### config.mk
export PLATFORM = asap7
export DESIGN_NAME = wb_stage_flat
export DESIGN_NICKNAME = d
export VERILOG_FILES = /design/src/rtl/cpu_defs.sv /design/src/rtl/wb_stage_pkg.sv /design/src/rtl/wb_stage_if.sv /design/src/rtl/wb_stage_load_align.sv /design/src/rtl/wb_stage.sv /design/src/flat_wrapper.sv
export SDC_FILE = /design/constraint.sdc
export NUM_CORES = 1
export LEC_CHECK = 0
export BUFFER_PORTS_ARGS = -buffer_cell BUFx2_ASAP7_75t_R
export CAP_MARGIN = 20
export CELL_PAD_IN_SITES_DETAIL_PLACEMENT = 1
export CELL_PAD_IN_SITES_GLOBAL_PLACEMENT = 1
export CORE_MARGIN = 2
export CORE_UTILIZATION = 38
export CORNER = WC
export DETAILED_ROUTE_END_ITERATION = 12
export PLACE_DENSITY = 0.81
export SETUP_SLACK_MARGIN = 20.0
export SLEW_MARGIN = 20
export SYNTH_ARGS = -nofsm -noshare
export SYNTH_HDL_FRONTEND = slang
export SYNTH_SLANG_ARGS = --single-unit
### constraint.sdc
# times in ps, capacitances in fF
create_clock -name clk -period 595 [get_ports clk]
set_clock_uncertainty 15 [all_clocks]
set_input_delay 89.25 -clock clk [delete_from_list [all_inputs] [get_ports clk]]
set_output_delay 89.25 -clock clk [all_outputs]
set_load 10 [all_outputs]
### src/rtl/cpu_defs.sv
// Shared CPU definitions: datapath widths, load-op encodings and the reset PC default.
package cpu_defs;

  localparam int unsigned XLEN   = 32;
  localparam int unsigned REG_AW = 5;

  localparam logic [XLEN-1:0] RESET_PC_DEFAULT = 32'h0000_0000;

  typedef enum logic [2:0] {
    LD_NONE = 3'd0,
    LD_LB   = 3'd1,
    LD_LBU  = 3'd2,
    LD_LH   = 3'd3,
    LD_LHU  = 3'd4,
    LD_LW   = 3'd5,
    LD_LWL  = 3'd6,
    LD_LWR  = 3'd7
  } load_op_e;

endpackage

### src/rtl/wb_stage_pkg.sv
// Write-back stage types: the record held between capture and retire.
package wb_stage_pkg;
  import cpu_defs::*;

  typedef struct packed {
    logic [XLEN-1:0]   pc;
    logic              gr_we;
    logic [REG_AW-1:0] dest;
    logic [XLEN-1:0]   data;
  } ws_rec_t;

endpackage

### src/rtl/wb_stage_if.sv
// MEM -> WB handshake and record payload; master is the MEM stage, slave is WB.
interface wb_stage_if;
  import cpu_defs::*;

  logic              ms_valid;
  logic              ws_allowin;
  logic [XLEN-1:0]   ms_pc;
  logic              ms_gr_we;
  logic [REG_AW-1:0] ms_dest;
  logic [XLEN-1:0]   ms_result;
  logic [2:0]        ms_load_op;
  logic [XLEN-1:0]   ms_rdata;
  logic [XLEN-1:0]   ms_rt_value;

  modport master (
    output ms_valid, ms_pc, ms_gr_we, ms_dest, ms_result,
           ms_load_op, ms_rdata, ms_rt_value,
    input  ws_allowin
  );

  modport slave (
    input  ms_valid, ms_pc, ms_gr_we, ms_dest, ms_result,
           ms_load_op, ms_rdata, ms_rt_value,
    output ws_allowin
  );

endinterface

### src/rtl/wb_stage_load_align.sv
// Load data extraction (little-endian). Define LWL_LWR_EN to enable lwl/lwr merging;
// otherwise those codes behave as lw.
module load_align
  import cpu_defs::*;
(
  input  logic [2:0]      load_op,
  input  logic [XLEN-1:0] result,
  input  logic [XLEN-1:0] rdata,
  input  logic [XLEN-1:0] rt_value,
  output logic [XLEN-1:0] data_c
);

  logic [1:0]  off_c;
  logic [7:0]  byte_c;
  logic [15:0] half_c;

  assign off_c = result[1:0];

`ifndef LWL_LWR_EN
  logic unused_rt_c;
  assign unused_rt_c = ^rt_value;
`endif

  always_comb begin
    byte_c = rdata[7:0];
    half_c = off_c[1] ? rdata[31:16] : rdata[15:0];
    data_c = result;
    case (off_c)
      2'd1:    byte_c = rdata[15:8];
      2'd2:    byte_c = rdata[23:16];
      2'd3:    byte_c = rdata[31:24];
      default: byte_c = rdata[7:0];
    endcase
    case (load_op_e'(load_op))
      LD_LB:  data_c = {{24{byte_c[7]}}, byte_c};
      LD_LBU: data_c = {24'h0, byte_c};
      LD_LH:  data_c = {{16{half_c[15]}}, half_c};
      LD_LHU: data_c = {16'h0, half_c};
      LD_LW:  data_c = rdata;
`ifdef LWL_LWR_EN
      // Unaligned word halves merged with the old rt value
      LD_LWL: begin
        case (off_c)
          2'd0:    data_c = {rdata[7:0],  rt_value[23:0]};
          2'd1:    data_c = {rdata[15:0], rt_value[15:0]};
          2'd2:    data_c = {rdata[23:0], rt_value[7:0]};
          default: data_c = rdata;
        endcase
      end
      LD_LWR: begin
        case (off_c)
          2'd0:    data_c = rdata;
          2'd1:    data_c = {rt_value[31:24], rdata[31:8]};
          2'd2:    data_c = {rt_value[31:16], rdata[31:16]};
          default: data_c = {rt_value[31:8],  rdata[31:24]};
        endcase
      end
`else
      LD_LWL, LD_LWR: data_c = rdata;
`endif
      default: data_c = result;
    endcase
  end

endmodule

### src/rtl/wb_stage.sv
// Write-back stage: one record register, commit trace and retire counter.
// Optional lwl/lwr support is enabled by defining LWL_LWR_EN.
module wb_stage
  import cpu_defs::*;
  import wb_stage_pkg::*;
#(
  parameter logic [XLEN-1:0] RESET_PC = RESET_PC_DEFAULT
) (
  input  logic              clk,
  input  logic              reset,
  wb_stage_if.slave         ms,
  input  logic              ws_stall,
  output logic              rf_we,
  output logic [REG_AW-1:0] rf_waddr,
  output logic [XLEN-1:0]   rf_wdata,
  output logic              wb_valid,
  output logic [XLEN-1:0]   wb_pc,
  output logic [XLEN-1:0]   commit_cnt
);

  logic            ws_valid_q, ws_valid_d;
  ws_rec_t         rec_q, rec_d;
  logic [XLEN-1:0] commit_cnt_q, commit_cnt_d;
  logic [XLEN-1:0] align_data_c;
  logic            ready_go_c;
  logic            accept_c;

  load_align u_load_align (
    .load_op  (ms.ms_load_op),
    .result   (ms.ms_result),
    .rdata    (ms.ms_rdata),
    .rt_value (ms.ms_rt_value),
    .data_c   (align_data_c)
  );

  assign ready_go_c    = !ws_stall;
  assign ms.ws_allowin = !ws_valid_q || ready_go_c;
  assign accept_c      = ms.ms_valid && ms.ws_allowin;

  // A record still held while reset is asserted must never report or write
  assign wb_valid   = ws_valid_q && ready_go_c && !reset;
  assign rf_we      = wb_valid && rec_q.gr_we && (rec_q.dest != '0);
  assign rf_waddr   = rec_q.dest;
  assign rf_wdata   = rec_q.data;
  assign wb_pc      = rec_q.pc;
  assign commit_cnt = commit_cnt_q;

  always_comb begin
    ws_valid_d   = ws_valid_q;
    rec_d        = rec_q;
    commit_cnt_d = commit_cnt_q;
    if (accept_c) begin
      ws_valid_d  = 1'b1;
      rec_d.pc    = ms.ms_pc;
      rec_d.gr_we = ms.ms_gr_we;
      rec_d.dest  = ms.ms_dest;
      rec_d.data  = align_data_c;
    end else if (wb_valid) begin
      ws_valid_d = 1'b0;
    end
    if (wb_valid) begin
      commit_cnt_d = commit_cnt_q + 32'd1;
    end
  end

  always_ff @(posedge clk) begin
    if (reset) begin
      ws_valid_q   <= 1'b0;
      rec_q        <= '{pc: RESET_PC, gr_we: 1'b0, dest: '0, data: '0};
      commit_cnt_q <= '0;
    end else begin
      ws_valid_q   <= ws_valid_d;
      rec_q        <= rec_d;
      commit_cnt_q <= commit_cnt_d;
    end
  end

endmodule

### src/flat_wrapper.sv
// flat-port wrapper written by rule: the top's interface ports become plain ports
module wb_stage_flat import cpu_defs::*; import wb_stage_pkg::*;
#(
  parameter logic [XLEN-1:0] RESET_PC = RESET_PC_DEFAULT
)
  (clk, reset, ws_stall, rf_we, rf_waddr, rf_wdata, wb_valid, wb_pc, commit_cnt, ms_ms_valid, ms_ms_pc, ms_ms_gr_we, ms_ms_dest, ms_ms_result, ms_ms_load_op, ms_ms_rdata, ms_ms_rt_value, ms_ws_allowin);
  wb_stage_if ms_i ();
  input  logic clk;
  input  logic reset;
  input  logic ws_stall;
  output logic rf_we;
  output logic [REG_AW-1:0] rf_waddr;
  output logic [XLEN-1:0] rf_wdata;
  output logic wb_valid;
  output logic [XLEN-1:0] wb_pc;
  output logic [XLEN-1:0] commit_cnt;
  input wire logic [$bits(ms_i.ms_valid)-1:0] ms_ms_valid;
  input wire logic [$bits(ms_i.ms_pc)-1:0] ms_ms_pc;
  input wire logic [$bits(ms_i.ms_gr_we)-1:0] ms_ms_gr_we;
  input wire logic [$bits(ms_i.ms_dest)-1:0] ms_ms_dest;
  input wire logic [$bits(ms_i.ms_result)-1:0] ms_ms_result;
  input wire logic [$bits(ms_i.ms_load_op)-1:0] ms_ms_load_op;
  input wire logic [$bits(ms_i.ms_rdata)-1:0] ms_ms_rdata;
  input wire logic [$bits(ms_i.ms_rt_value)-1:0] ms_ms_rt_value;
  output wire logic [$bits(ms_i.ws_allowin)-1:0] ms_ws_allowin;
  assign ms_i.ms_valid = ms_ms_valid;
  assign ms_i.ms_pc = ms_ms_pc;
  assign ms_i.ms_gr_we = ms_ms_gr_we;
  assign ms_i.ms_dest = ms_ms_dest;
  assign ms_i.ms_result = ms_ms_result;
  assign ms_i.ms_load_op = ms_ms_load_op;
  assign ms_i.ms_rdata = ms_ms_rdata;
  assign ms_i.ms_rt_value = ms_ms_rt_value;
  assign ms_ws_allowin = ms_i.ws_allowin;
  wb_stage #(.RESET_PC(RESET_PC)) u_core (.clk(clk), .reset(reset), .ms(ms_i), .ws_stall(ws_stall), .rf_we(rf_we), .rf_waddr(rf_waddr), .rf_wdata(rf_wdata), .wb_valid(wb_valid), .wb_pc(wb_pc), .commit_cnt(commit_cnt));
endmodule
### asap7_excerpts/config.mk
# Excerpt of asap7/config.mk
# The design's config.mk overrides what is set with ?=.
export DONT_USE_CELLS          = *x1p*_ASAP7* *xp*_ASAP7*
export DONT_USE_CELLS          += SDF* ICG*
export IO_PLACER_H             ?= M4
export IO_PLACER_V             ?= M5
export PLACE_DENSITY ?= 0.60
export MIN_ROUTING_LAYER       ?= M2
export MIN_CLK_ROUTING_LAYER   ?= M4
export MAX_ROUTING_LAYER       ?= M7
### asap7_excerpts/tech.lef
# Excerpt of asap7/lef/asap7_tech_1x_201209.lef
LAYER M1
  TYPE ROUTING ;
  DIRECTION VERTICAL ;
  PITCH 0.036 ;
  WIDTH 0.018 ;
END M1
LAYER M2
  TYPE ROUTING ;
  DIRECTION HORIZONTAL ;
  WIDTH 0.018 ;
  PITCH 0.045 0.036 ;
END M2
LAYER M3
  TYPE ROUTING ;
  DIRECTION VERTICAL ;
  PITCH 0.036 ;
  WIDTH 0.018 ;
END M3
LAYER M4
  TYPE ROUTING ;
  DIRECTION HORIZONTAL ;
  PITCH 0.048 ;
  WIDTH 0.024 ;
END M4
LAYER M5
  TYPE ROUTING ;
  DIRECTION VERTICAL ;
  PITCH 0.048 ;
  WIDTH 0.024 ;
END M5
LAYER M6
  TYPE ROUTING ;
  DIRECTION HORIZONTAL ;
  PITCH 0.064 ;
  WIDTH 0.032 ;
END M6
LAYER M7
  TYPE ROUTING ;
  DIRECTION VERTICAL ;
  PITCH 0.064 ;
  WIDTH 0.032 ;
  TYPE ROUTING ;
  DIRECTION VERTICAL ;
END M7
# Excerpt of asap7/lef/asap7sc7p5t_28_R_1x_220121a.lef
SITE asap7sc7p5t
  CLASS CORE ;
  SIZE 0.054 BY 0.270 ;
END asap7sc7p5t
### asap7_excerpts/setRC.tcl
# Excerpt of asap7/setRC.tcl
# Resistance in kohm and capacitance in fF, per um of wire. Final timing uses extracted values instead.
set_layer_rc -layer M2 -resistance 4.62311E-02 -capacitance 1.84542E-01
set_layer_rc -layer M3 -resistance 3.63251E-02 -capacitance 1.53955E-01
set_layer_rc -layer M4 -resistance 2.03083E-02 -capacitance 1.89434E-01
set_layer_rc -layer M5 -resistance 1.93005E-02 -capacitance 1.71593E-01
set_layer_rc -layer M6 -resistance 1.18619E-02 -capacitance 1.76146E-01
set_layer_rc -layer M7 -resistance 1.25311E-02 -capacitance 1.47030E-01
set_wire_rc -signal -resistance 3.23151E-02 -capacitance 1.73323E-01
set_wire_rc -clock -resistance 5.13971E-02 -capacitance 1.44549E-01
### asap7_excerpts/cells.lib
/* Excerpt of the cell library that the flow read, with its values unchanged. Cells: for some kinds
   of gate, the type with the most total area after synthesis of run 1. It also covers part of the
   worst setup path after layout of run 1. Some of that path's arcs have their delay table, in full.
   Of an arc's conditions, only those that set its delay on the path are kept. The other tables are
   samples, cut to their first index points. Units and nominal conditions, the same in each file,
   are given once. Other cells, attributes and tables are omitted. */
/* asap7/lib/NLDM/asap7sc7p5t_INVBUF_RVT_SS_nldm_220122.lib.gz */
library (asap7sc7p5t_INVBUF_RVT_SS_nldm_211120) {
  delay_model : table_lookup;
  capacitive_load_unit (1,ff);
  leakage_power_unit : "1pW";
  time_unit : "1ps";
  voltage_unit : "1V";
  nom_temperature : 100;
  nom_voltage : 0.63;
  operating_conditions (PVT_0P63V_100C) {
    process : 1;
    temperature : 100;
    voltage : 0.63;
  }
  power_lut_template (power_template_7x7_x1) {
    variable_1 : input_transition_time;
    variable_2 : total_output_net_capacitance;
  }
  cell (BUFx2_ASAP7_75t_R) {
    area : 0.0729;
    leakage_power () {
      value : 1885.9;
    }
    pin (Y) {
      direction : output;
      function : "A";
      max_capacitance : 92.16;
      internal_power () {
        related_pin : "A";
        rise_power (power_template_7x7_x1) {
          index_1 ("5, 10, 20");
          index_2 ("1.44, 2.88");
          values ( \
            "0.136934, 0.143171", \
            "0.135041, 0.141069", \
            "0.130876, 0.135984" \
          );
        }
      }
    }
    pin (A) {
      direction : input;
      capacitance : 0.5065;
    }
  }
}
/* asap7/lib/NLDM/asap7sc7p5t_OA_RVT_SS_nldm_211120.lib.gz */
library (asap7sc7p5t_OA_RVT_SS_nldm_211120) {
  cell (OA211x2_ASAP7_75t_R) {
    area : 0.11664;
    leakage_power () {
      value : 2244.72;
    }
    pin (Y) {
      direction : output;
      function : "(A1 * B * C) + (A2 * B * C)";
      max_capacitance : 92.16;
    }
    pin (A1) {
      direction : input;
      capacitance : 0.452518;
    }
    pin (A2) {
      direction : input;
      capacitance : 0.481403;
    }
    pin (B) {
      direction : input;
      capacitance : 0.364942;
    }
    pin (C) {
      direction : input;
      capacitance : 0.375156;
    }
  }
}
/* asap7/lib/NLDM/asap7sc7p5t_SEQ_RVT_SS_nldm_220123.lib */
library (asap7sc7p5t_SEQ_RVT_SS_nldm_220123) {
  power_lut_template (passive_power_template_7x1) {
    variable_1 : input_transition_time;
  }
  cell (DFFHQNx1_ASAP7_75t_R) {
    area : 0.2916;
    leakage_power () {
      value : 3148.24;
    }
    pin (QN) {
      direction : output;
      function : "IQN";
      max_capacitance : 46.08;
    }
    pin (CLK) {
      direction : input;
      capacitance : 0.446638;
      internal_power () {
        when : "(!D * !QN)";
        fall_power (passive_power_template_7x1) {
          index_1 ("5, 10, 20");
          values ( \
            "0.451302, 0.449199, 0.445102" \
          );
        }
      }
    }
    pin (D) {
      direction : input;
      capacitance : 0.524726;
    }
    ff (IQN,IQNN) {
      clocked_on : "CLK";
      next_state : "!D";
    }
  }
}
/* asap7/lib/NLDM/asap7sc7p5t_SIMPLE_RVT_SS_nldm_211120.lib.gz */
library (asap7sc7p5t_SIMPLE_RVT_SS_nldm_211120) {
  lu_table_template (delay_template_7x7_x1) {
    variable_1 : input_net_transition;
    variable_2 : total_output_net_capacitance;
  }
  cell (AND2x2_ASAP7_75t_R) {
    area : 0.08748;
    pin (Y) {
      direction : output;
      function : "(A * B)";
      max_capacitance : 92.16;
      timing () {
        related_pin : "B";
        timing_sense : positive_unate;
        timing_type : combinational;
        cell_rise (delay_template_7x7_x1) {
          index_1 ("5, 10, 20, 40, 80, 160, 320");
          index_2 ("1.44, 2.88, 5.76, 11.52, 23.04, 46.08, 92.16");
          values ( \
            "27.9971, 33.6814, 43.6938, 62.556, 99.6417, 173.513, 321.044", \
            "29.6422, 35.3243, 45.3045, 64.2141, 101.282, 175.126, 322.664", \
            "32.8624, 38.5289, 48.544, 67.4141, 104.511, 178.392, 325.949", \
            "39.1545, 44.7979, 54.791, 73.6516, 110.788, 184.788, 332.309", \
            "48.3686, 54.1786, 64.3634, 83.3068, 120.4, 194.307, 341.884", \
            "61.0362, 67.081, 77.093, 96.362, 133.583, 207.427, 354.98", \
            "77.367, 84.0879, 94.6544, 113.627, 150.68, 225.064, 372.528" \
          );
        }
      }
    }
    pin (A) {
      direction : input;
      capacitance : 0.447496;
    }
    pin (B) {
      direction : input;
      capacitance : 0.490388;
    }
  }
  cell (XNOR2x2_ASAP7_75t_R) {
    area : 0.16038;
    pin (Y) {
      direction : output;
      function : "(A * B) + (!A * !B)";
      max_capacitance : 92.16;
      timing () {
        related_pin : "B";
        timing_sense : negative_unate;
        timing_type : combinational;
        when : "!A";
        cell_rise (delay_template_7x7_x1) {
          index_1 ("5, 10, 20, 40, 80, 160, 320");
          index_2 ("1.44, 2.88, 5.76, 11.52, 23.04, 46.08, 92.16");
          values ( \
            "42.586, 47.8199, 57.4526, 76.1083, 113.078, 186.883, 334.347", \
            "43.8185, 49.056, 58.6787, 77.3377, 114.311, 188.113, 335.565", \
            "46.7809, 52.0103, 61.6559, 80.3066, 117.281, 191.08, 338.547", \
            "52.4053, 57.6436, 67.4198, 85.9809, 122.959, 196.761, 344.239", \
            "60.2124, 65.4359, 75.0696, 93.732, 130.708, 204.499, 351.982", \
            "70.7101, 75.972, 85.6014, 104.289, 141.233, 215.052, 362.546", \
            "83.8617, 89.1498, 98.8614, 117.585, 154.546, 228.452, 375.944" \
          );
        }
      }
    }
    pin (A) {
      direction : input;
      capacitance : 0.902191;
    }
    pin (B) {
      direction : input;
      capacitance : 0.858791;
    }
  }
}
Use of the excerpt's cells after synthesis of run 1
{"cell": "DFFHQNx1", "count": 103, "total_area_um2": 30.035}
{"cell": "BUFx2", "count": 164, "total_area_um2": 11.956}
{"cell": "OA211x2", "count": 52, "total_area_um2": 6.065}
{"cell": "AND2x2", "count": 25, "total_area_um2": 2.187}
{"cell": "XNOR2x2", "count": 5, "total_area_um2": 0.802}
{"cell": "types not in the excerpt (26)", "count": 366, "total_area_um2": 33.272}
{"cell": "total", "count": 715, "total_area_um2": 84.316}

Worst setup path after layout of run 1, arc by arc
Loads are pin plus wire capacitance. Wire resistance can move a delay away from a plain table lookup.
{"block": "layout_path_start", "kind": "register -> register", "launch_clock_arrival_ps": 96.4}
{"cell": "DFFHQNx1", "arc": "CLK -> QN", "edges": "rise -> fall", "input_wire_delay_ps": 0.0, "in_slew_ps": 44.2, "fanout": 3, "load_cap_fF": 2.28, "arc_delay_ps": 98.1, "out_arrival_ps": 194.5}
{"cell": "OR4x2", "arc": "B -> Y", "edges": "fall -> fall", "input_wire_delay_ps": 0.2, "in_slew_ps": 49.7, "fanout": 6, "load_cap_fF": 4.14, "arc_delay_ps": 88.1, "out_arrival_ps": 282.8}
{"cell": "OR3x1", "arc": "A -> Y", "edges": "fall -> fall", "input_wire_delay_ps": 0.6, "in_slew_ps": 43.8, "fanout": 11, "load_cap_fF": 7.62, "arc_delay_ps": 88.3, "out_arrival_ps": 371.8}
{"cell": "OR4x2", "arc": "D -> Y", "edges": "fall -> fall", "input_wire_delay_ps": 1.2, "in_slew_ps": 90.3, "fanout": 8, "load_cap_fF": 6.69, "arc_delay_ps": 104.9, "out_arrival_ps": 477.9}
{"cell": "XNOR2x2", "arc": "B -> Y", "edges": "fall -> rise", "input_wire_delay_ps": 0.6, "in_slew_ps": 58.0, "fanout": 1, "load_cap_fF": 0.54, "arc_delay_ps": 52.7, "out_arrival_ps": 531.2}
{"cell": "AND2x2", "arc": "B -> Y", "edges": "rise -> rise", "input_wire_delay_ps": 0.0, "in_slew_ps": 14.5, "fanout": 1, "load_cap_fF": 0.58, "arc_delay_ps": 27.7, "out_arrival_ps": 558.9}
{"block": "layout_path_end", "arrival_ps": 558.9, "t_required_ps": 658.2, "setup_slack_ps": 99.3}

==> results summary, run 1 <==
The count of inserted antenna diode cells came out at 0. The type of destination of the critical path is a register. For the finished layout, the period the worst path requires is 496 ps.

The data arrival time of the critical path is 559 ps. The number of H-tree levels is 3. The core footprint came out at 216 um^2.

The number of distinct library cell variants in the gate-level netlist after synthesis is 31. The cell at the root of the clock tree is BUFx4. The total congestion overflow after global routing is 0.

Across every metal layer, demand over resource in global routing totals 0.0721. The area share of the largest cell type after synthesis came out at 0.356. At the end of routability-driven placement, the weighted congestion stood at 0.553. The final number of hold-violating endpoints came out at 0. Wires add up to ~2.2 mm. On the critical path, the stage with the largest delay is an instance of OR4x2. The count of nets after finishing came out at 919.

The number of port buffers came out at 212. The highest layer used for signal routing is M5. Dividing the final minimum period by the clock period gives 0.833. The startpoint identified for the worst register-to-register timing path is u_core.commit_cnt[0]. The clock edge transition at the registers on the reported setup and hold paths came out at 50 ps.

The initial cell density of the core is 0.391. The largest voltage drop on the vdd net is 0.00107 V. Setup repair after global routing left no endpoint under its margin. The average via count per standard cell is just under 7. Entering global routing, the biggest net connects 41 pins. In this run the tightest slew margin relative to its limit is 0.411.

For this run, the register share of the synthesized area comes to 0.356. The post-DP HPWL came out at roughly 1.8 mm. The die is 18.9 um wide. For this run, the number of Yosys warnings is 1. The count of maximum capacitance violations came out at 0. The number of failing setup endpoints in the final timing report came out at 0. In the final routing, the length of wire on M2 measures 798 um. The final setup TNS came out at 0 ps.

The critical path launch point is u_core.commit_cnt[0]. The worst hold path begins at ms_ms_result[28]. The number of search-and-repair iterations in the first detailed-routing pass came out at 4.

For hold timing, the worst endpoint is u_core.rf_wdata[28]. The routed layout has 6143 vias. In this run, the number of DRC markers left after iteration 0 of detailed routing was about 140. The length in cells of the worst reg-to-reg path is 5. In the post-synthesis netlist, the biggest area contributors are DFFHQNx1 36%, BUFx2 14%, OA211x2 7.2%, INVx1 5.8%, OR2x2 4.6%. Among the stages of the critical path, the cell type that occurs most often is OR4x2. The worst path required time is roughly 660 ps. The worst setup path is of the register to register kind. The fraction of registers with async set or reset after synthesis came out at 0. The clock latency of the later-clocked register in the worst-skew pair came out at about 100 ps. In this design, the stage delay of the slowest critical-path cell is ~100 ps.

The fraction of layout instances using a drive strength above 1 is 0.496. The most used flip-flop cell after synthesis is DFFHQNx1. In this run the post-CTS setup repair buffer count came out at 0. The count of boundary I/O pins is 245. The register bit count reported by yosys is roughly 100. The endpoint identified for the worst register-to-register timing path is u_core.commit_cnt[22]. The average routed wire per standard cell came out at around 2.5 um.

The maximum buffer depth of the clock tree came out at 2. The post-cts hold buffer count is 0. The area growth from synthesis to layout is 10.0%. The residual antenna-violating net count after detailed routing came out at 0. In this run the register-to-register setup slack is ~99 ps. The number of global-route vias before repair came out at 5842. The total number of clock tree sinks is 103. The flow ran to the end, and the final reports show no timing, DRC or antenna violations. The full die area came out at between 300 and 400 um^2. The highest fanout seen on the critical path came out at 11. After detailed routing, the number of remaining DRC violations is 0. The total power draw came out at 0.363 mW. Leaving out fill and tap cells, the most frequent cells in the layout are 220 x BUFx2, 111 x INVx1, 103 x DFFHQNx1. The measured slew at the worst slew-check pin came out at 188 ps. The reported leakage power came out at 1110 nW.

The count of standard-cell rows came out at 54. The critical path goes through OR4x2 -> OR3x1 -> OR4x2 -> XNOR2x2 -> AND2x2. The peak clock frequency supported by timing is 2020 MHz. The worst hold path was traced through 3 stages. The average instance in the mapped netlist occupies roughly 0.12 um^2. STA classifies the critical path startpoint as a register. Dividing total power by cell area gives a power density of just under 4000 nW/um^2.

Leaving out fill and tap cells, the most frequent cell in the layout is BUFx2. The wire length of the first global-routing pass came out at 3.29 mm. The post-synth design cell area is about 84 um^2. The number of resized instances in the post-cts repair step came out at 0. Synthesis produced a netlist with a net count of 856. The routed wire length on M3 is just over 900 um.

TritonCTS built the clock tree. Synthesis handed over a netlist of 715 instances. Of all cell types, the one taking the most synthesized area is DFFHQNx1. The max-slew violation count came out at 0. The min-delay analysis places its worst path in the category input pin to register. Buffers inserted during clock tree synthesis total 9. In this run the vertical extent of the chip is 18.9 um. After detailed routing, the M4 layer carries 302 um of wire.
## through the flow
stage                     worst slack (ps)  cells  hold WS, ps  instance area (um^2)   util
after global routing                  86.1    891        0.916                  92.8  0.430
after floorplan                        124    715         71.0                  84.3      -
final                                 99.3    891         7.00                  92.8  0.430
after global placement                68.7    875         74.8                  91.1  0.422
after CTS                             99.4    891         2.48                  92.8  0.430
after detailed placement              67.8    875         73.1                  91.1  0.422
## metal layers
metal	global-route usage	vias up
M7	0	-
M6	0	0
M5	0.0336	0
M4	0.0510	133
M3	0.130	390
M2	0.142	3207
M1	-	2413
## power breakdown
group	leakage, nW	internal [mW]	switching (mW)
combinational	809	0.0364	0.0639
sequential	280	0.171	0.00352
clock	26.5	0.0296	0.0575
## worst max path at each step
stage	slack (ps)	to	cells after the start
3_3_place_gp	69	u_core.commit_cnt[22]	6
5_1_grt	86	u_core.commit_cnt[26]	5
3_5_place_dp	68	u_core.commit_cnt[22]	6
4_1_cts	99	u_core.commit_cnt[22]	5
2_1_floorplan	124	u_core.commit_cnt[29]	7
6_report	99	u_core.commit_cnt[22]	5
## synthesized netlist by cell type, types with 11 or more instances
| cell | n |
|---|---|
| BUFx2 | 164 |
| INVx1 | 112 |
| DFFHQNx1 | 103 |
| OA211x2 | 52 |
| OR2x2 | 44 |
| AND2x2 | 25 |
| AND3x1 | 21 |
| AO21x1 | 21 |
| AO221x1 | 21 |
| OR3x1 | 21 |
| AOI221x1 | 18 |
| AOI22x1 | 16 |
| NAND2x1 | 15 |
| OA21x2 | 15 |
| OAI21x1 | 14 |
| OR4x1 | 11 |
## sequential cells by signal (all words and copies together) (netlist names)
register,count
u_core.rec_q,1
u_core.rf_waddr,5
u_core.ws_valid_q,1
u_core.commit_cnt,32
u_core.rf_wdata,32
u_core.wb_pc,32
## worst max-delay path: cells and delay by family (launching register included)
family           cells  cell delay [ps]
flip-flops           1               98
XOR/XNOR             1               53
AND/OR/NAND/NOR      4              309
## kinds of logic (layout without fill, tap and decap cells)
group                      after synthesis  in the layout  synth area share
and+or+nand+nor                        150            150             0.161
DFF                                    103            103             0.356
AOI/OAI and AO/OA                      173            173             0.262
adders and majority gates                2              2           0.00311
xor gates and xnor gates                 5              5           0.00951
buffers and inverters                  282            350             0.208
## area by class of cell
type	instances	area, um^2
Inverter	112	4.93
Multi-Input combinational cell	330	36.8
Clock inverter	5	0.510
Tap cell	108	3.15
Sequential cell	103	30.0
Timing Repair Buffer	222	16.3
Fill cell	1465	123
Clock buffer	11	1.11
Note: power is estimated with default switching activity, not from simulation.
==> inputs of run 2 (changes only) <==
Clock period 595 ps to 490 ps, I/O delays scaled along.
==> results summary, run 2 (same netlist as run 1, synthesis figures left out) <==
The flow ran to the end, and the final reports show no timing, DRC or antenna violations. The type of destination of the critical path is a register. The DRC violations left came out at 0. The number of H-tree levels came out at 3. The path class of the tightest hold or removal check is input pin to register.

The total congestion overflow after global routing came out at 0. The full die area came out at 357 um^2. The count of maximum capacitance violations is 0. Summing over every cut layer, the via total after detailed routing is approximately 6500.

The reported leakage power is 1190 nW. The tree is rooted in a BUFx4. The max-slew violation count was 0. The critical path is of the register to register type. The count of nets after finishing came out at 975. For the finished layout, the period the worst path requires is 458 ps. The number of port buffers came out at 212. After detailed routing, the total wire length is 2.33 mm. In the detailed route, the total length drawn on M4 is 314 um.

The number of global-route vias before repair is 6147. After floorplanning, the core was sized to cover 216 um^2. The number of search-and-repair iterations in the first detailed-routing pass came out at 4. The signed area change from the synthesized netlist to the final layout is 15.2%.

The worst setup path is launched from a register. In this run the worst path has a maximum fanout of 8. The initial DRC count came out at 93. The initial cell density of the core is 0.391. Setup repair after global routing left no endpoint under its margin. The relative max-transition margin is 0.488. In this run the power density over the cells is around 4700 nW/um^2.

Data on the critical path is required at its endpoint by between 500 and 600 ps. The weighted congestion reported at the end of routability-driven placement is 0.547. The total number of clock tree sinks is a little over 100.

Dividing the detail-routed wire length by the instance count gives between 2 and 2.5 um. The area of combinational cells with multiple inputs came out at 36.8 um^2. The most common cell after layout, fill and taps aside is BUFx2. Entering global routing, the biggest net connects 44 pins.

The average via count per standard cell is about 7. The count of standard-cell rows came out at 54. The wire length of the first global-routing pass came out at 3.45 mm. TritonCTS built the clock tree. The later pin in the worst-skew pair is clocked with a latency of 100 ps.

The fill cell total of the finished layout came out at 1501. At the pin with the least slew margin, the transition time is 164 ps. The count of nets left with antenna violations once routing finished came out at 0. The number of failing setup endpoints in the final timing report came out at 0.

The final setup TNS came out at 0 ps. The count of boundary I/O pins is 245. In the layout the commonest cells are 273 x BUFx2, 111 x INVx1, 103 x DFFHQNx1. The post-DP HPWL came out at 1.83 mm. The final number of hold-violating endpoints was 0. In the global route stage, overall resource usage came out at 0.0761. The largest voltage drop on the vdd net is 0.00119 V.

After clock tree synthesis, the clock-pin slew on the worst setup and hold paths is around 51 ps. The vertical die dimension came out at between 15 and 20 um. For this run, the top clock speed supported by timing is ~2200 MHz. The total power draw is approximately 0.46 mW.

The final period utilization came out at 0.936. In the final layout, the share of cells above drive strength 1 is 0.530. Summing all flip-flop and latch instances after layout gives 30.0 um^2. The maximum buffer depth of the clock tree came out at 2. The total routed wire length on the M2 layer came out at between 800 and 900 um. The routed wire length on M3 came out at between 1 and 1.5 mm.

The die extent in x is 18.9 um. The data arrival time of the critical path came out at 524 ps. Clock tree synthesis inserted a total of 9 buffers.

The count of inserted antenna diode cells came out at 0.
-- run 2: routing by layer --
layer | global-route usage | up-vias | share of wire
M3 | 0.143 | 409 | 0.44
M6 | 0 | 0 | 0
M2 | 0.143 | 3410 | 0.35
M7 | 0 | - | 0
M4 | 0.0507 | 141 | 0.13
M5 | 0.0395 | 0 | 0.075
M1 | - | 2525 | -
-- run 2: final cells by class --
| type | count | area share |
|---|---|---|
| Tap cell | 108 | 0.0324 |
| Sequential cell | 103 | 0.309 |
| Inverter | 112 | 0.0507 |
| Multi-Input combinational cell | 330 | 0.379 |
| Clock inverter | 4 | 0.00450 |
| Timing Repair Buffer | 278 | 0.210 |
| Clock buffer | 12 | 0.0144 |
-- run 2: metrics by stage --
step	setup slack (ps)	hold WS, ps	std cells	utilization	area (um^2)
CTS	22.4	10.7	945	0.450	97.0
finish	31.6	14.6	947	0.450	97.1
detailed placement	21.2	73.6	895	0.430	92.7
global route	20.6	6.68	947	0.450	97.1
global placement	24.2	74.7	895	0.430	92.7
floorplan	22.7	71.0	715	-	84.3
-- run 2: final timing paths --
| kind | cells after the start | slack [ps] | to | start |
|---|---|---|---|---|
| max | 5 | 32 | u_core.commit_cnt[22] | u_core.commit_cnt[7] |
| max reg2reg | 5 | 32 | u_core.commit_cnt[22] | u_core.commit_cnt[7] |
| min | 3 | 15 | u_core.rf_wdata[12] | ms_ms_result[12] |
| min reg2reg | 1 | 75 | u_core.rf_wdata[30] | u_core.rf_wdata[30] |
-- run 2: worst max-delay path, cell delays in order (launching register included) --
cell,delay (ps)
DFFHQNx1,97
OR5x1,76
OR3x2,72
OR4x2,99
XNOR2x2,53
AND2x2,28
-- run 2: where the power goes --
group / leakage (nW) / internal [mW] / switching, mW
Combinational: 875 / 0.0479 / 0.0795
Sequential: 280 / 0.207 / 0.00431
Clock: 32.1 / 0.0457 / 0.0713
-- run 2: timing repair --
item | in CTS | in global routing
setup endpoints to repair | 0 | 5
hold endpoints to repair | 18 | 0
gates resized for setup | 0 | 2
hold buffers | 34 | 0
setup buffers | 0 | 2
==> inputs of run 3 (changes only) <==
Settings changed: RECOVER_POWER from default to 50.
==> results summary, run 3 (same netlist as run 1, synthesis figures left out) <==
The count of boundary I/O pins is 245. The worst-case IR drop observed on VDD is 0.00119 V. The data arrival time of the critical path came out at 527 ps. The maximum buffer depth of the clock tree came out at 2. CTS placed an instance of BUFx4 at the clock tree root. The area of combinational cells with multiple inputs came out at 36.8 um^2. Data on the critical path is required at its endpoint by around 560 ps. The count of maximum capacitance violations came out at 0. Setup repair after global routing left no endpoint under its margin.

The reported leakage power is about 1200 nW. The share of total power consumed by net switching came out at 0.339. The vertical die dimension came out at between 15 and 20 um. The clock edge transition at the registers on the reported setup and hold paths came out at 51 ps. The clock latency of the later-clocked register in the worst-skew pair is 100 ps.

The number of port buffers came out at 212. The floorplan step defined a die boundary enclosing approximately 360 um^2. TritonCTS built the clock tree.

Entering global routing, the biggest net connects 44 pins. The number of failing setup endpoints in the final timing report came out at 0. For this run, the top clock speed supported by timing is 2170 MHz. The path class of the tightest hold or removal check is input pin to register. Measured against its own limit, the worst slew margin works out to 0.414. For this block, the routed nets add up to 2.33 mm of wire. The final period utilization is 0.942. The measured slew at the worst slew-check pin is 188 ps. The post-route minimum period is 462 ps. The DRC violations left is 0. For the final routed database, the setup TNS stands at 0 ps. The routed wire length on M3 is 1.03 mm. The relative contribution of combinational cells to total power came out at 0.280. The core footprint came out at 216 um^2. The final number of hold-violating endpoints is 0. The count of inserted antenna diode cells is 0.

The count of nets after finishing came out at 975. The total number of clock tree sinks came out at 103. In the layout the commonest cells are 274 x BUFx2, 112 x INVx1, 103 x DFFHQNx1. The residual antenna-violating net count after detailed routing is 0. The sequential cells in the finished layout cover a total of 30.0 um^2. Dividing total power by cell area gives a power density of 4710 nW/um^2. In the routed layout, each cell is associated on average with a via count of 6.85. The signed area change from the synthesized netlist to the final layout is 15.1%. The run finished with clean final reports.

The max-slew violation count is 0. The initialized floorplan defines 54 standard-cell rows. The via count of the routed design is ~6500. The die is 18.9 um wide. For this configuration, the core starts out at a cell density of 0.391.

The weighted congestion reported at the end of routability-driven placement came out at 0.547. For this run the aggregate overflow at the end of global routing stands at 0. The total routed wire length on the M2 layer came out at 812 um. Of the total power, the clock network draws 0.256. The initial DRC count is 93. The share of total power dissipated in sequential elements is 0.464. The internal power summed over all cells is 0.301 mW. The first global-routing pass estimated 3.45 mm of wire. STA classifies the critical path startpoint as a register. Dividing the detail-routed wire length by the instance count gives 2.46 um. The worst setup path is captured at a register. The M4 wirelength from detailed routing came out at 314 um. Along the worst path, the maximum fanout reaches 8. The worst setup path is of the register to register kind. The switching power is 0.155 mW.

The number of buffers created by CTS is 9. The fraction of layout instances using a drive strength above 1 came out at 0.528. The number of H-tree levels came out at 3. Leaving out fill and tap cells, the most frequent cell in the layout is BUFx2. The total global routing track utilization is 0.0761. The fill cell total of the finished layout came out at 1503. Final hold analysis gives a worst-case slack of 14.6 ps. The number of global-route vias before repair came to 6147. Detailed placement finished with a half-perimeter wire length of 1.83 mm. The first detailed-routing pass ran for 4 iterations.
run 3: cell types whose count changed in the layout (fill, tap and decap cells not counted):
cell / before / now
BUFx2: 273 / 274
BUFx3: 5 / 4
INVx1: 111 / 112
INVx3: 1 / 0
OR3x1: 20 / 21
OR3x2: 1 / 0
run 3: metal layers:
layer  vias to the layer above  global-route usage  share of wire
M1                        2525                   -              -
M2                        3413               0.143           0.35
M3                         409               0.143           0.44
M4                         141              0.0507           0.13
M5                           0              0.0395          0.075
M6                           0                   0              0
M7                           -                   0              0
run 3: power groups by stage:
stage	combinational (mW)	sequential (mW)	clock (mW)
detailed placement	0.125	0.220	0
floorplan	0.110	0.220	0
global placement	0.124	0.220	0
CTS	0.129	0.212	0.119
global route	0.133	0.213	0.124
finish	0.128	0.212	0.117
run 3: path summary, 6_finish.rpt:
kind / to / slack (ps) / from / cells after the start
max reg2reg: u_core.commit_cnt[22] / 28 / u_core.commit_cnt[7] / 5
max: u_core.commit_cnt[22] / 28 / u_core.commit_cnt[7] / 5
min: u_core.rf_wdata[12] / 15 / ms_ms_result[12] / 3
min reg2reg: u_core.rf_wdata[30] / 75 / u_core.rf_wdata[30] / 1
run 3: cell type report:
class	instances	share of cell area
multi-input cells	330	0.379
flip-flops and latches	103	0.309
repair buffers	278	0.210
inverters	112	0.0505
well taps	108	0.0324
clock buffers	12	0.0144
clock inverters	4	0.00451
run 3: worst max-delay path, stage by stage (launching register included):
cell	delay, ps
DFFHQNx1	97
OR5x1	76
OR3x1	72
OR4x2	102
XNOR2x2	53
AND2x2	28
run 3: metrics by stage:
stage	setup WS, ps	std cells	power (mW)	instance area (um^2)	utilization
6_report	28.2	947	0.457	97.1	0.450
5_1_grt	14.3	947	0.470	97.1	0.450
4_1_cts	22.4	945	0.460	97.0	0.450
3_5_place_dp	21.2	895	0.345	92.7	0.430
3_3_place_gp	24.2	895	0.344	92.7	0.430
2_1_floorplan	22.7	715	0.330	84.3	-
run 3: repair_timing:
item / 4_1_cts / 5_1_grt
endpoints found under the hold margin: 18 / 0
setup buffers: 0 / 2
setup endpoints to repair: 0 / 5
hold buffers: 34 / 0
gates resized for setup: 0 / 2
